$ cat src/rtl/clk_div_bank.sv
// Multi-channel runtime-programmable clock divider / tick generator with
// shadowed divisors. Optional registered readback port: CLKDIV_READBACK_EN.
module clk_div_bank #(
  parameter int CHANNELS    = 4,
  parameter int WIDTH       = 28,
  parameter int DEFAULT_DIV = 2,
  localparam int ADDR_W     = (CHANNELS > 1) ? $clog2(CHANNELS) : 1
) (
  input  logic                clk,
  input  logic                rst_n,
  input  logic                wr_en,
  input  logic [ADDR_W-1:0]   wr_addr,
  input  logic [WIDTH-1:0]    wr_data,
  input  logic [CHANNELS-1:0] ch_en,
  output logic [CHANNELS-1:0] div_clk,
  output logic [CHANNELS-1:0] div_tick,
  output logic [CHANNELS-1:0] pend
`ifdef CLKDIV_READBACK_EN
  ,
  input  logic [ADDR_W-1:0]   rd_addr,
  input  logic                rd_sel,
  output logic [WIDTH-1:0]    rd_data
`endif
);

  localparam logic [WIDTH-1:0] ONE = WIDTH'(1);
  localparam logic [WIDTH-1:0] TWO = WIDTH'(2);
  localparam logic [WIDTH-1:0] DEF = WIDTH'(DEFAULT_DIV);

  logic [WIDTH-1:0]    div_q [CHANNELS];
  logic [WIDTH-1:0]    shd_q [CHANNELS];
  logic [WIDTH-1:0]    cnt_q [CHANNELS];
  logic [WIDTH-1:0]    div_n [CHANNELS];
  logic [WIDTH-1:0]    shd_n [CHANNELS];
  logic [WIDTH-1:0]    cnt_n [CHANNELS];
  logic [CHANNELS-1:0] clk_n, tick_n, pend_n;
  logic [CHANNELS-1:0] wr_hit, last, bnd, apply;
  logic [31:0]         wa;

  assign wa = 32'(wr_addr);

  // Outputs are registered from the next-state values so that they line up
  // with the counter value held during the same cycle.
  always_comb begin
    div_n  = div_q;
    shd_n  = shd_q;
    cnt_n  = cnt_q;
    pend_n = pend;
    clk_n  = '0;
    tick_n = '0;
    wr_hit = '0;
    last   = '0;
    bnd    = '0;
    apply  = '0;
    for (int unsigned i = 0; i < CHANNELS; i++) begin
      wr_hit[i] = wr_en && (wa == i);
      last[i]   = (div_q[i] >= TWO) && (cnt_q[i] == div_q[i] - ONE);
      bnd[i]    = !ch_en[i] || (div_q[i] <= ONE) || last[i];
      apply[i]  = bnd[i] && pend[i];

      shd_n[i]  = wr_hit[i] ? wr_data : shd_q[i];
      pend_n[i] = wr_hit[i] || (pend[i] && !apply[i]);
      div_n[i]  = apply[i] ? shd_q[i] : div_q[i];
      cnt_n[i]  = bnd[i] ? '0 : cnt_q[i] + ONE;

      clk_n[i]  = ch_en[i] && (div_n[i] >= TWO) && (cnt_n[i] >= (div_n[i] >> 1));
      tick_n[i] = ch_en[i] && ((div_n[i] == ONE) ||
                  ((div_n[i] >= TWO) && (cnt_n[i] == div_n[i] - ONE)));
    end
  end

  always_ff @(posedge clk or negedge rst_n) begin
    if (!rst_n) begin
      for (int unsigned i = 0; i < CHANNELS; i++) begin
        div_q[i] <= DEF;
        shd_q[i] <= DEF;
        cnt_q[i] <= '0;
      end
      div_clk  <= '0;
      div_tick <= '0;
      pend     <= '0;
    end else begin
      div_q    <= div_n;
      shd_q    <= shd_n;
      cnt_q    <= cnt_n;
      div_clk  <= clk_n;
      div_tick <= tick_n;
      pend     <= pend_n;
    end
  end

`ifdef CLKDIV_READBACK_EN
  logic [31:0]      ra;
  logic [WIDTH-1:0] rd_n;

  assign ra = 32'(rd_addr);

  always_comb begin
    rd_n = '0;
    for (int unsigned i = 0; i < CHANNELS; i++) begin
      if (ra == i) rd_n = rd_sel ? cnt_q[i] : div_q[i];
    end
  end

  always_ff @(posedge clk or negedge rst_n) begin
    if (!rst_n) rd_data <= '0;
    else        rd_data <= rd_n;
  end
`endif

endmodule

$ cat config.mk
export PLATFORM = asap7
export DESIGN_NAME = clk_div_bank
export DESIGN_NICKNAME = d
export VERILOG_FILES = /design/src/rtl/clk_div_bank.sv
export SDC_FILE = /design/constraint.sdc
export NUM_CORES = 1
export LEC_CHECK = 0
export ABC_AREA = 1
export CAP_MARGIN = 20
export CORE_MARGIN = 2
export CORE_UTILIZATION = 40
export CORNER = BC
export CTS_CLUSTER_SIZE = 8
export DETAILED_ROUTE_END_ITERATION = 8
export DONT_BUFFER_PORTS = 1
export HOLD_SLACK_MARGIN = 5.0
export PLACE_DENSITY = 0.66
export SLEW_MARGIN = 20
export SYNTH_ARGS = -nofsm -noshare
export SYNTH_HDL_FRONTEND = slang
export SYNTH_SLANG_ARGS = --single-unit
$ cat constraint.sdc
# times in ps, capacitances in fF
create_clock -name clk -period 1310 [get_ports clk]
set_input_delay 65.5 -clock clk [delete_from_list [all_inputs] [get_ports clk]]
set_output_delay 65.5 -clock clk [all_outputs]
set_load 10 [all_outputs]
-- After elaboration in Yosys (flattened, before gate mapping)
Cells that the tools add are included.
- register bits after elaboration: 348
- bits of input ports: 37
- output and inout bits: 12
- logic and storage cells: 123
- add/sub/neg operators: 12
- magnitude comparators: 16
- equality and inequality tests: 15
- mux-type cells: 8
- reduce and logical (&&, ||, !) cells: 57
- operators with widths (operator ; count):
    28-bit == test ; 8
    28-bit by 2-bit >= comparator with 1-bit output (second input constant) ; 8
    28-bit 2-to-1 mux ; 8
    28-bit by 1-bit subtractor with 28-bit output (second input constant) ; 8
    28-bit by 1-bit adder with 28-bit output (second input constant) ; 4
    28-bit by 1-bit == test with 1-bit output (second input constant) ; 4
    28-bit by 27-bit >= comparator with 1-bit output ; 4
    28-bit by 1-bit <= comparator with 1-bit output (second input constant) ; 4
    1-bit logical AND ; 32
    32-bit logical NOT ; 1
    1-bit logical OR ; 16
    1-bit logical NOT ; 8
    2-bit == test (second input constant) ; 2
    2-bit by 1-bit == test with 1-bit output (second input constant) ; 1

-- Longest topological paths before layout
Gate-level depths: netlist of run 1.
- depth after elaboration: 11
- depth in mapped cells: 32
- gate-level depth less buffers: 29

-- Worst setup path before layout of run 1
Ideal clock, no wire load.
- path type: reg2reg
- start: reg div_q[29] in the netlist's numbering
- end: reg div_tick[2]
- library setup time: 15.0 ps
- arrival time: 505.4 ps
- required time: 1295.0 ps
- slack: 789.7 ps
- stages on the path, launching flop included: 27
- buffers on the path: 1
- period minus slack after synthesis: 520.3 ps
- cell sequence: DFFASRHQNx1 > NAND2x2 > NOR2x2 > NAND2x1 > NOR2x1 > AND3x1 > NAND2x1 > XNOR2x2 > NOR2x1 > NAND2x1 > OAI21x1 > NAND2x2 > BUFx3 > NAND2x1 > NAND2x1 > NAND2x1 > NOR2x1 > NAND2x1 > NOR2x1 > NAND3x1 > NOR2x1 > AND2x2 > XOR2x2 > XOR2x2 > NOR2x1 > NAND2x1 > AOI21x1
- word-level cells in the longest chain between the ends: 11
- elaborated cells between the ends (all ways): 17
- classes of those cells: add/sub (2); order compare (3); eq/ne (3); mux (2); reduce/logical (7)
- RTL lines (what ; line ; source):
    start, declared ; 30 ; logic [WIDTH-1:0] div_q [CHANNELS];
    start signal, assigned ; 83 ; div_q <= div_n;
    28-bit by 1-bit subtractor with 28-bit output ; 57 ; last[i] = (div_q[i] >= TWO) && (cnt_q[i] == div_q[i] - ONE);
    28-bit == test ; 57 ;
    1-bit logical AND ; 57 ;
    1-bit logical OR ; 58 ; bnd[i] = !ch_en[i] || (div_q[i] <= ONE) || last[i];
    1-bit logical AND ; 59 ; apply[i] = bnd[i] && pend[i];
    28-bit 2-to-1 mux ; 63 ; div_n[i] = apply[i] ? shd_q[i] : div_q[i];
    28-bit by 1-bit subtractor with 28-bit output ; 68 ; ((div_n[i] >= TWO) && (cnt_n[i] == div_n[i] - ONE)));
    28-bit == test ; 68 ;
    1-bit logical AND ; 68 ;
    1-bit logical OR (*) ; 67 ; tick_n[i] = ch_en[i] && ((div_n[i] == ONE) ||
    1-bit logical AND (*) ; 67 ;
    via tick_n[2] ; 36 ; logic [CHANNELS-1:0] clk_n, tick_n, pend_n;
    end signal, assigned ; 87 ; div_tick <= tick_n;
    end, declared ; 16 ; output logic [CHANNELS-1:0] div_tick,
Mark *: on every way through the listed nets, which the timed path passes. The rest lies on a longest branch.
A chain may end at the register's enable or synchronous reset.

==> results.cfg, run 1 <==
[run_status]
status = finished clean

[cells_and_area]
syn_to_final_growth_pct = 7.31
num_antenna_cells = 0
finalNonFillerCells = 4419
drive_gt1_frac = 0.158
nets = 4143

[yosys]
ys_async_sr_fraction = 1.00
avgSynthCellArea_um2 = 0.122
synth_top_cell_area_share = 0.284
synth_xor_xnor_area_share = 0.104
synthTopCellsByArea = DFFASRHQNx1 (28%), NAND2x1 (12%), NOR2x1 (10%)
synthAdderAreaFrac = 0.00705
synth_compound_area_frac = 0.142
syn_inst = 3801
synth_comb_area_leader = simple AND/OR/NAND/NOR gates
ys_ff_latch = 348
synth_simple_gate_area_share = 0.386
post-synth-top-count-cell = NAND2x1
synth_ff_type = DFFASRHQNx1
yosys_warnings = 1
synth_area_um2 = 465
synth_common_cells = NAND2x1 (653), NOR2x1 (545), INVx1 (537)
yosysTopAreaCell = DFFASRHQNx1
yosysUniqueCellTypes = 42
ys_seq_area_frac = 0.284

[cts]
ctsLongestPathBuffers = 3
clock-sinks = 348
cts_tree = built
cts_root_buf = BUFx8
clk_pin_slew_ps = 9
numCtsBuffers = 49
htree_levels = 2
clk_latency_ps = 77
cts_setup_buffers = 0

[route]
wl_m4_um = 802
wl_m3_mm = 5.01
wirelength_m2_mm = 4.23
wl_mm = 10.3
wl_per_cell_um = 2.32
topRoutingLayerUsed = M7
drt_first_pass_iters = 5
routed_via_density = 7.23
drtIter0Drc = 500
drc = 0
antenna_left = 0
vias = 32000

[die]
die-area_um2 = 1450
initial_core_util = 0.405
coreArea_um2 = 1150
dieWidth_um = 38.1
pin_count = 49
rows = 125
die_y_um = 38.1

[setup_path]
required_ps = 1369
critical_path_arrival_ps = 788
r2r_slack_ps = 581
end_kind = flop
critPathLaunchType = flop
crit_fanout = 24
critPathKind = reg2reg
worstRegToRegCells = 27

[sta]
worst_pin_slew_ps = 276
skew_ps = 9.80
rsz0062_at_grt = no
layout_min_cycle_time_ps = 729
fmax_mhz = 1370
setup_tns_ps = 0
slew_headroom = 0.137
finalCritPeriodShare = 0.557
hold_violations = 0
slew_viol_final = 0
setup_viol = 0

[place]
io_buffer_count = 0
dp.cells = 4327
gp_congestion = 0.607
hpwl_mm = 8.05

[global_routing]
grt_first_pass_wirelength_mm = 15.6
overflow = 0
track_usage = 0.0834
grt_pass1_vias = 28000
grt_start_max_net_pins = 176

[hold_path]
hold_class = in2reg
hold_depth = 3

[job]
max-cap-violations = 0

[pwr]
p_per_area_nw_per_um2 = 3800
peakVddDrop_v = 0.00162
p_leak_nw = 279
registers in the layout (all words and copies together) (netlist names):
| register | flops |
|---|---|
| cnt_q | 112 |
| div_tick | 4 |
| pend | 4 |
| shd_q | 112 |
| div_clk | 4 |
| div_q | 112 |
power breakdown:
part,leakage [nW],total [mW],internal (mW),switching (mW)
Sequential,38.4,0.479,0.384,0.0949
Combinational,225,0.910,0.376,0.533
Clock,15.4,0.509,0.327,0.183
Total,279,1.90,1.09,0.811
worst max-delay path, stage by stage, from the launching register on:
cell and delay [ps]:
DFFASRHQNx1 68, NAND2x2 33, NOR2x2 26, NAND2x2 23, NOR2x1 21, NAND2x1 18, OAI21x1 13, NOR2x1 10
NOR2x1 10, NAND2x1 9, NOR2x1 13, NAND3x1 12, OAI21x1 57, BUFx3 56, NAND2x2 67, NAND2x1 13
NAND2x1 25, NOR2x1 18, NAND2x1 29, NOR2x1 21, NAND3x2 27, INVx3 12, NAND3x1 19, XOR2x2 25
XOR2x1 18, NOR2x1 11, NAND3x1 9, AOI21x1 9
cell usage in the layout, fill, tap and decap left out, types with 5 or more instances in the layout:
cell | Yosys | routed
NAND2x1 | 653 | 653
NOR2x1 | 545 | 545
INVx1 | 537 | 535
DFFASRHQNx1 | 348 | 348
TIEHIx1 | 1 | 348
XOR2x2 | 238 | 238
OAI21x1 | 217 | 217
AO21x1 | 217 | 217
NAND3x1 | 165 | 165
AND3x1 | 142 | 138
AOI21x1 | 115 | 115
AND2x2 | 101 | 101
XNOR2x2 | 60 | 60
NOR3x1 | 50 | 50
BUFx16f | 0 | 44
BUFx2 | 120 | 39
NAND2x2 | 34 | 34
OA21x2 | 31 | 31
OR3x1 | 30 | 30
AND4x1 | 27 | 27
MAJx2 | 25 | 25
NOR2x2 | 19 | 19
OR4x1 | 19 | 19
OR2x2 | 13 | 13
AOI22x1 | 11 | 11
AND5x1 | 9 | 9
BUFx3 | 14 | 9
OR5x1 | 8 | 8
AOI211x1 | 7 | 7
INVx2 | 3 | 5
INVx3 | 4 | 5
BUFx8 | 0 | 5
timing repair:
item | CTS | global route
gates resized for setup | 0 | 0
hold endpoints to repair | 193 | 0
hold buffers | 39 | 0
cells by family after synthesis:
kind of cell / Yosys count
and+or+nand+nor: 1818
buffers and inverters: 691
AOI/OAI and AO/OA: 616
DFF: 348
xor gates and xnor gates: 302
adders and majority gates: 25
other: 1
path summary, 6_finish.rpt:
| kind | from | endpoint |
|---|---|---|
| max in group asynchronous | rst_n | div_q[29]$_DFF_PN1_ |
| max reg2reg | div_q[85]$_DFF_PN1_ | div_tick[0]$_DFF_PN0_ |
| min in group asynchronous | rst_n | cnt_q[77]$_DFF_PN0_ |
| max | div_q[85]$_DFF_PN1_ | div_tick[0]$_DFF_PN0_ |
| min | ch_en[2] | div_tick[2]$_DFF_PN0_ |
| min reg2reg | shd_q[8]$_DFFE_PN0P_ | div_q[8]$_DFF_PN0_ |
layer usage:
layer / GRT usage / up-vias
M1: - / 12200
M2: 0.211 / 18000
M3: 0.168 / 1580
M4: 0.0122 / 157
M5: 0.0139 / 4
M6: 0 / 2
M7: 0 / -
through the flow:
stage | power, mW | hold slack, ps | utilization | area (um2) | worst slack, ps
after floorplan | 1.29 | 39.7 | - | 480 | 790
after detailed placement | 1.38 | 49.3 | 0.418 | 480 | 606
after global routing | 1.96 | 6.86 | 0.435 | 499 | 567
after global placement | 1.37 | 49.3 | 0.418 | 479 | 611
final | 1.90 | 10.4 | 0.435 | 499 | 581
after CTS | 1.90 | 5.25 | 0.434 | 498 | 608
final cells by class:
cell class / count / area, um2
tie: 348 / 15.2
tap: 313 / 9.13
multi-input combinational: 2761 / 297
clock inverter: 2 / 0.510
timing repair buffer: 54 / 5.76
fill: 5712 / 649
inverter: 544 / 24.0
sequential: 348 / 132
clock buffer: 49 / 15.0
(Power assumes the default switching activity.)
==> inputs of run 2 (changes only) <==
PLACE_DENSITY = 0.68   (was 0.66)
clock period = 630 ps   (was 1310 ps; I/O delays follow)
==> results.cfg, run 2 (synthesized netlist as in run 1, its figures left out) <==
[pwr]
peakVddDrop_v = 0.00372
p_per_area_nw_per_um2 = 7850
p_leak_nw = 288

[global_routing]
grt-busiest-layer = M2
m4_usage = 0.0129
overflow = 0
grt_first_pass_wirelength_mm = 16.2
use_m2 = 0.215
grt_pass1_vias = 29400
grt_start_max_net_pins = 181
track_usage = 0.0873
use_m3 = 0.178

[job]
max-cap-violations = 0

[cells_and_area]
syn_to_final_growth_pct = 10.3
num_antenna_cells = 0
fin_area_um2 = 513
largestRegisters = cnt_q x112, div_q x112, shd_q x112
nets = 4321
post-route-util = 0.447
drive_gt1_frac = 0.193
final_cell_mix = NAND2x1 (653), NOR2x1 (545), INVx1 (535)
final_common_cell = NAND2x1

[cts]
ctsLongestPathBuffers = 3
clk_latency_ps = 81
htree_levels = 2
cts_root_buf = BUFx8
clock-sinks = 348
cts_tree = built
numCtsBuffers = 49
cts_hold_buf = 198
cts_setup_buffers = 0
cts_resized = 0
clk_pin_slew_ps = 9

[place]
gp_congestion = 0.596
pre_cts_ws_ps = 53.3
io_buffer_count = 0
placed_area_um2 = 482
hpwl_mm = 8.27

[sta]
worst_pin_slew_ps = 248
fmax_mhz = 1640
skew_ps = 12.4
hold_violations = 0
setup_viol = 0
slew_viol_final = 0
layout_min_cycle_time_ps = 608
setup_tns_ps = 0
finalCritPeriodShare = 0.966
slew_headroom = 0.225
fin_ws_ps = 21.5
rsz0062_at_grt = no

[route]
vias = 33100
antenna_left = 0
drt_first_pass_iters = 5
wl_per_cell_um = 2.33
drc = 0
drtIter0Drc = 634
wl_mm = 10.7
routed_via_density = 7.19

[setup_path]
critPathLaunchType = flop
path_buf_inv = 2
r2r-start = div_q[84]$_DFF_PN0_
critical_path_arrival_ps = 672
worst_path_largest_cell_delay_ps = 63
crit_top_cell = NAND2x1
startpoint = div_q[84]$_DFF_PN0_
cp_top_family = simple AND/OR/NAND/NOR gates
required_ps = 694
critPathKind = reg2reg
end_kind = flop
cp_slowest_cell = DFFASRHQNx1
crit_fanout = 46

[run_status]
status = finished clean

[die]
rows = 125
dieWidth_um = 38.1
die-area_um2 = 1450
die_y_um = 38.1
initial_core_util = 0.405
coreArea_um2 = 1150
pin_count = 49

[hold_path]
hold_class = in2reg
hold_path.startpoint = ch_en[2]
-- run 2: changes by cell type in the layout (fill, tap and decap cells not counted), sizes merged --
| cell | before | now |
|---|---|---|
| BUF | 103 | 282 |
| CKINVDC | 1 | 2 |
-- run 2: worst paths after layout --
kind	to	slack [ps]	depth (start not counted)
worst max-delay path	div_tick[0]$_DFF_PN0_	22	28
worst min-delay path	div_tick[2]$_DFF_PN0_	10	6
worst max register to register	div_tick[0]$_DFF_PN0_	22	28
worst min register to register	div_q[101]$_DFF_PN0_	41	1
max in group asynchronous	div_q[29]$_DFF_PN1_	435	6
min in group asynchronous	div_q[81]$_DFF_PN0_	13	5
-- run 2: power breakdown --
part	switching (mW)	internal, mW	total (mW)
sequential	0.190	0.797	0.987
clock	0.392	0.700	1.09
combinational	1.13	0.815	1.95
total	1.72	2.31	4.03
-- run 2: tightest hold or removal path, cell delays in order --
cell and delay [ps]:
BUFx2 10, BUFx2 12, BUFx2 13, INVx1 9, BUFx2 15, AOI21x1 5
-- run 2: area by class of cell --
class / instances / area [um2]
fillers: 5579 / 635
multi-input cells: 2761 / 297
flip-flops and latches: 348 / 132
inverters: 544 / 24.0
repair buffers: 232 / 19.1
clock buffers: 50 / 15.3
tie cells: 348 / 15.2
well taps: 313 / 9.13
clock inverters: 3 / 0.889
-- run 2: layer usage --
metal / up-vias / wire length [um]
M6: 0 / 0
M1: 12500 / -
M2: 18400 / 4180
M3: 1933 / 5280
M4: 177 / 969
M7: - / 0
M5: 4 / 289
-- run 2: through the flow --
| stage | cells | power (mW) | hold WS, ps |
|---|---|---|---|
| global placement | 4346 | 2.87 | 15.6 |
| finish | 4599 | 4.03 | 10.2 |
| CTS | 4597 | 4.02 | 5.44 |
| detailed placement | 4346 | 2.88 | 15.6 |
| floorplan | 4148 | 2.68 | 5.71 |
| global route | 4599 | 4.16 | 7.55 |
==> inputs of run 3 (changes only) <==
CELL_PAD_IN_SITES_DETAIL_PLACEMENT = 1   (was not set)
CELL_PAD_IN_SITES_GLOBAL_PLACEMENT = 1   (was not set)
PLACE_DENSITY = 0.79   (was 0.68)
==> results.cfg, run 3 (synthesized netlist as in run 1, its figures left out) <==
[die]
die-area_um2 = 1450
initial_core_util = 0.405
dieWidth_um = 38.1
pin_count = 49
rows = 125
die_y_um = 38.1
coreArea_um2 = 1150

[cells_and_area]
multiInputGateArea_um2 = 297
num_antenna_cells = 0
final_cell_mix = NAND2x1 (653), NOR2x1 (545), INVx1 (535)
syn_to_final_growth_pct = 10.4
drive_gt1_frac = 0.195
fillers = 7490
final_common_cell = NAND2x1
post-route-util = 0.447
largestRegisters = cnt_q x112, div_q x112, shd_q x112
seqCellArea_um2 = 132
nets = 4329

[sta]
finalCritPeriodShare = 0.960
layout_min_cycle_time_ps = 605
hold_violations = 0
rsz0062_at_grt = no
fmax_mhz = 1650
skew_ps = 10.4
setup_tns_ps = 0
slew_viol_final = 0
setup_viol = 0
worst_pin_slew_ps = 272
slew_headroom = 0.150

[setup_path]
worst_path_largest_cell_delay_ps = 61
worstRegToRegCells = 27
critPathKind = reg2reg
end_kind = flop
critical_path_depth = 27
crit_top_cell = NOR2x1
cp_top_family = simple AND/OR/NAND/NOR gates
path_buf_inv = 3
required_ps = 693
critical_path_arrival_ps = 668
crit_fanout = 15
critPathLaunchType = flop
cp_slowest_cell = DFFASRHQNx1

[cts]
cts_tree = built
clock-sinks = 348
clk_latency_ps = 82
htree_levels = 2
ctsLongestPathBuffers = 3
clk_pin_slew_ps = 8
numCtsBuffers = 49
cts_root_buf = BUFx8

[run_status]
status = finished clean

[hold_path]
hold_class = in2reg
hold_depth = 5

[global_routing]
grt_start_max_net_pins = 149
grt_first_pass_wirelength_mm = 17.9
grt_pass1_vias = 31300
track_usage = 0.0972
overflow = 0

[place]
io_buffer_count = 0
hpwl_mm = 9.00
gp_congestion = 0.594

[route]
drt_first_pass_iters = 4
antenna_left = 0
drc = 0
wl_per_cell_um = 2.59
wl_mm = 11.9
routed_via_density = 7.30
vias = 33600
drtIter0Drc = 691

[pwr]
p_per_area_nw_per_um2 = 7920
p_leak_nw = 288
peakVddDrop_v = 0.00337

[job]
max-cap-violations = 0
run 3: cell count changes in the layout (fill, tap and decap cells not counted):
cell,before,now
BUFx2,198,199
BUFx6f,5,10
CKINVDCx20,0,1
BUFx24,4,1
BUFx3,25,28
BUFx8,5,6
run 3: layout make-up:
| type | count | share of cell area |
|---|---|---|
| Clock buffer | 49 | 0.0292 |
| Clock inverter | 4 | 0.00281 |
| Inverter | 544 | 0.0467 |
| Multi-Input combinational cell | 2761 | 0.579 |
| Sequential cell | 348 | 0.257 |
| Tap cell | 313 | 0.0178 |
| Tie cell | 348 | 0.0296 |
| Timing Repair Buffer | 240 | 0.0377 |
run 3: report_power, final:
group	internal [mW]	switching [mW]	total, mW
Clock	0.695	0.411	1.11
Combinational	0.815	1.15	1.97
Sequential	0.797	0.194	0.991
run 3: per-layer routing:
layer | wire length [um] | up-vias | share of wire | global-route usage
M1 | - | 12600 | - | -
M2 | 4630 | 19100 | 0.39 | 0.233
M3 | 5920 | 1778 | 0.50 | 0.202
M4 | 1020 | 218 | 0.085 | 0.0164
M5 | 364 | 0 | 0.031 | 0.0197
M6 | 0 | 0 | 0 | 0
M7 | 0 | - | 0 | 0
run 3: path summary, 6_finish.rpt:
kind                                       from                endpoint  slack, ps
setup / recovery            div_q[59]$_DFF_PN0_   div_tick[1]$_DFF_PN0_         25
hold / removal                      wr_data[22]  shd_q[106]$_DFFE_PN0P_         11
setup reg to reg            div_q[59]$_DFF_PN0_   div_tick[1]$_DFF_PN0_         25
hold reg to reg            shd_q[3]$_DFFE_PN0P_      div_q[3]$_DFF_PN0_         45
max in group asynchronous                 rst_n     div_q[85]$_DFF_PN1_        421
min in group asynchronous                 rst_n     cnt_q[78]$_DFF_PN0_         19
run 3: timing repair:
item                                    4_1_cts  5_1_grt
setup buffers                                 0        2
endpoints found under the setup margin        0        1
hold buffers                                199        1
hold endpoints to repair                    287        1
run 3: stage by stage:
| step | std cells | hold slack, ps | cell area (um2) | power (mW) | worst slack [ps] |
|---|---|---|---|---|---|
| finish | 4607 | 10.6 | 514 | 4.07 | 25.2 |
| global route | 4607 | 6.98 | 514 | 4.20 | 6.59 |
| CTS | 4603 | 5.14 | 513 | 4.05 | 33.9 |
| detailed placement | 4351 | 33.8 | 482 | 2.89 | 50.1 |
| global placement | 4351 | 33.5 | 482 | 2.87 | 55.5 |
| floorplan | 4148 | 5.71 | 480 | 2.68 | 110 |
run 3: worst min-delay path, stage by stage:
cell,delay (ps)
BUFx2,10
BUFx2,12
BUFx2,12
BUFx2,18
AO21x1,17
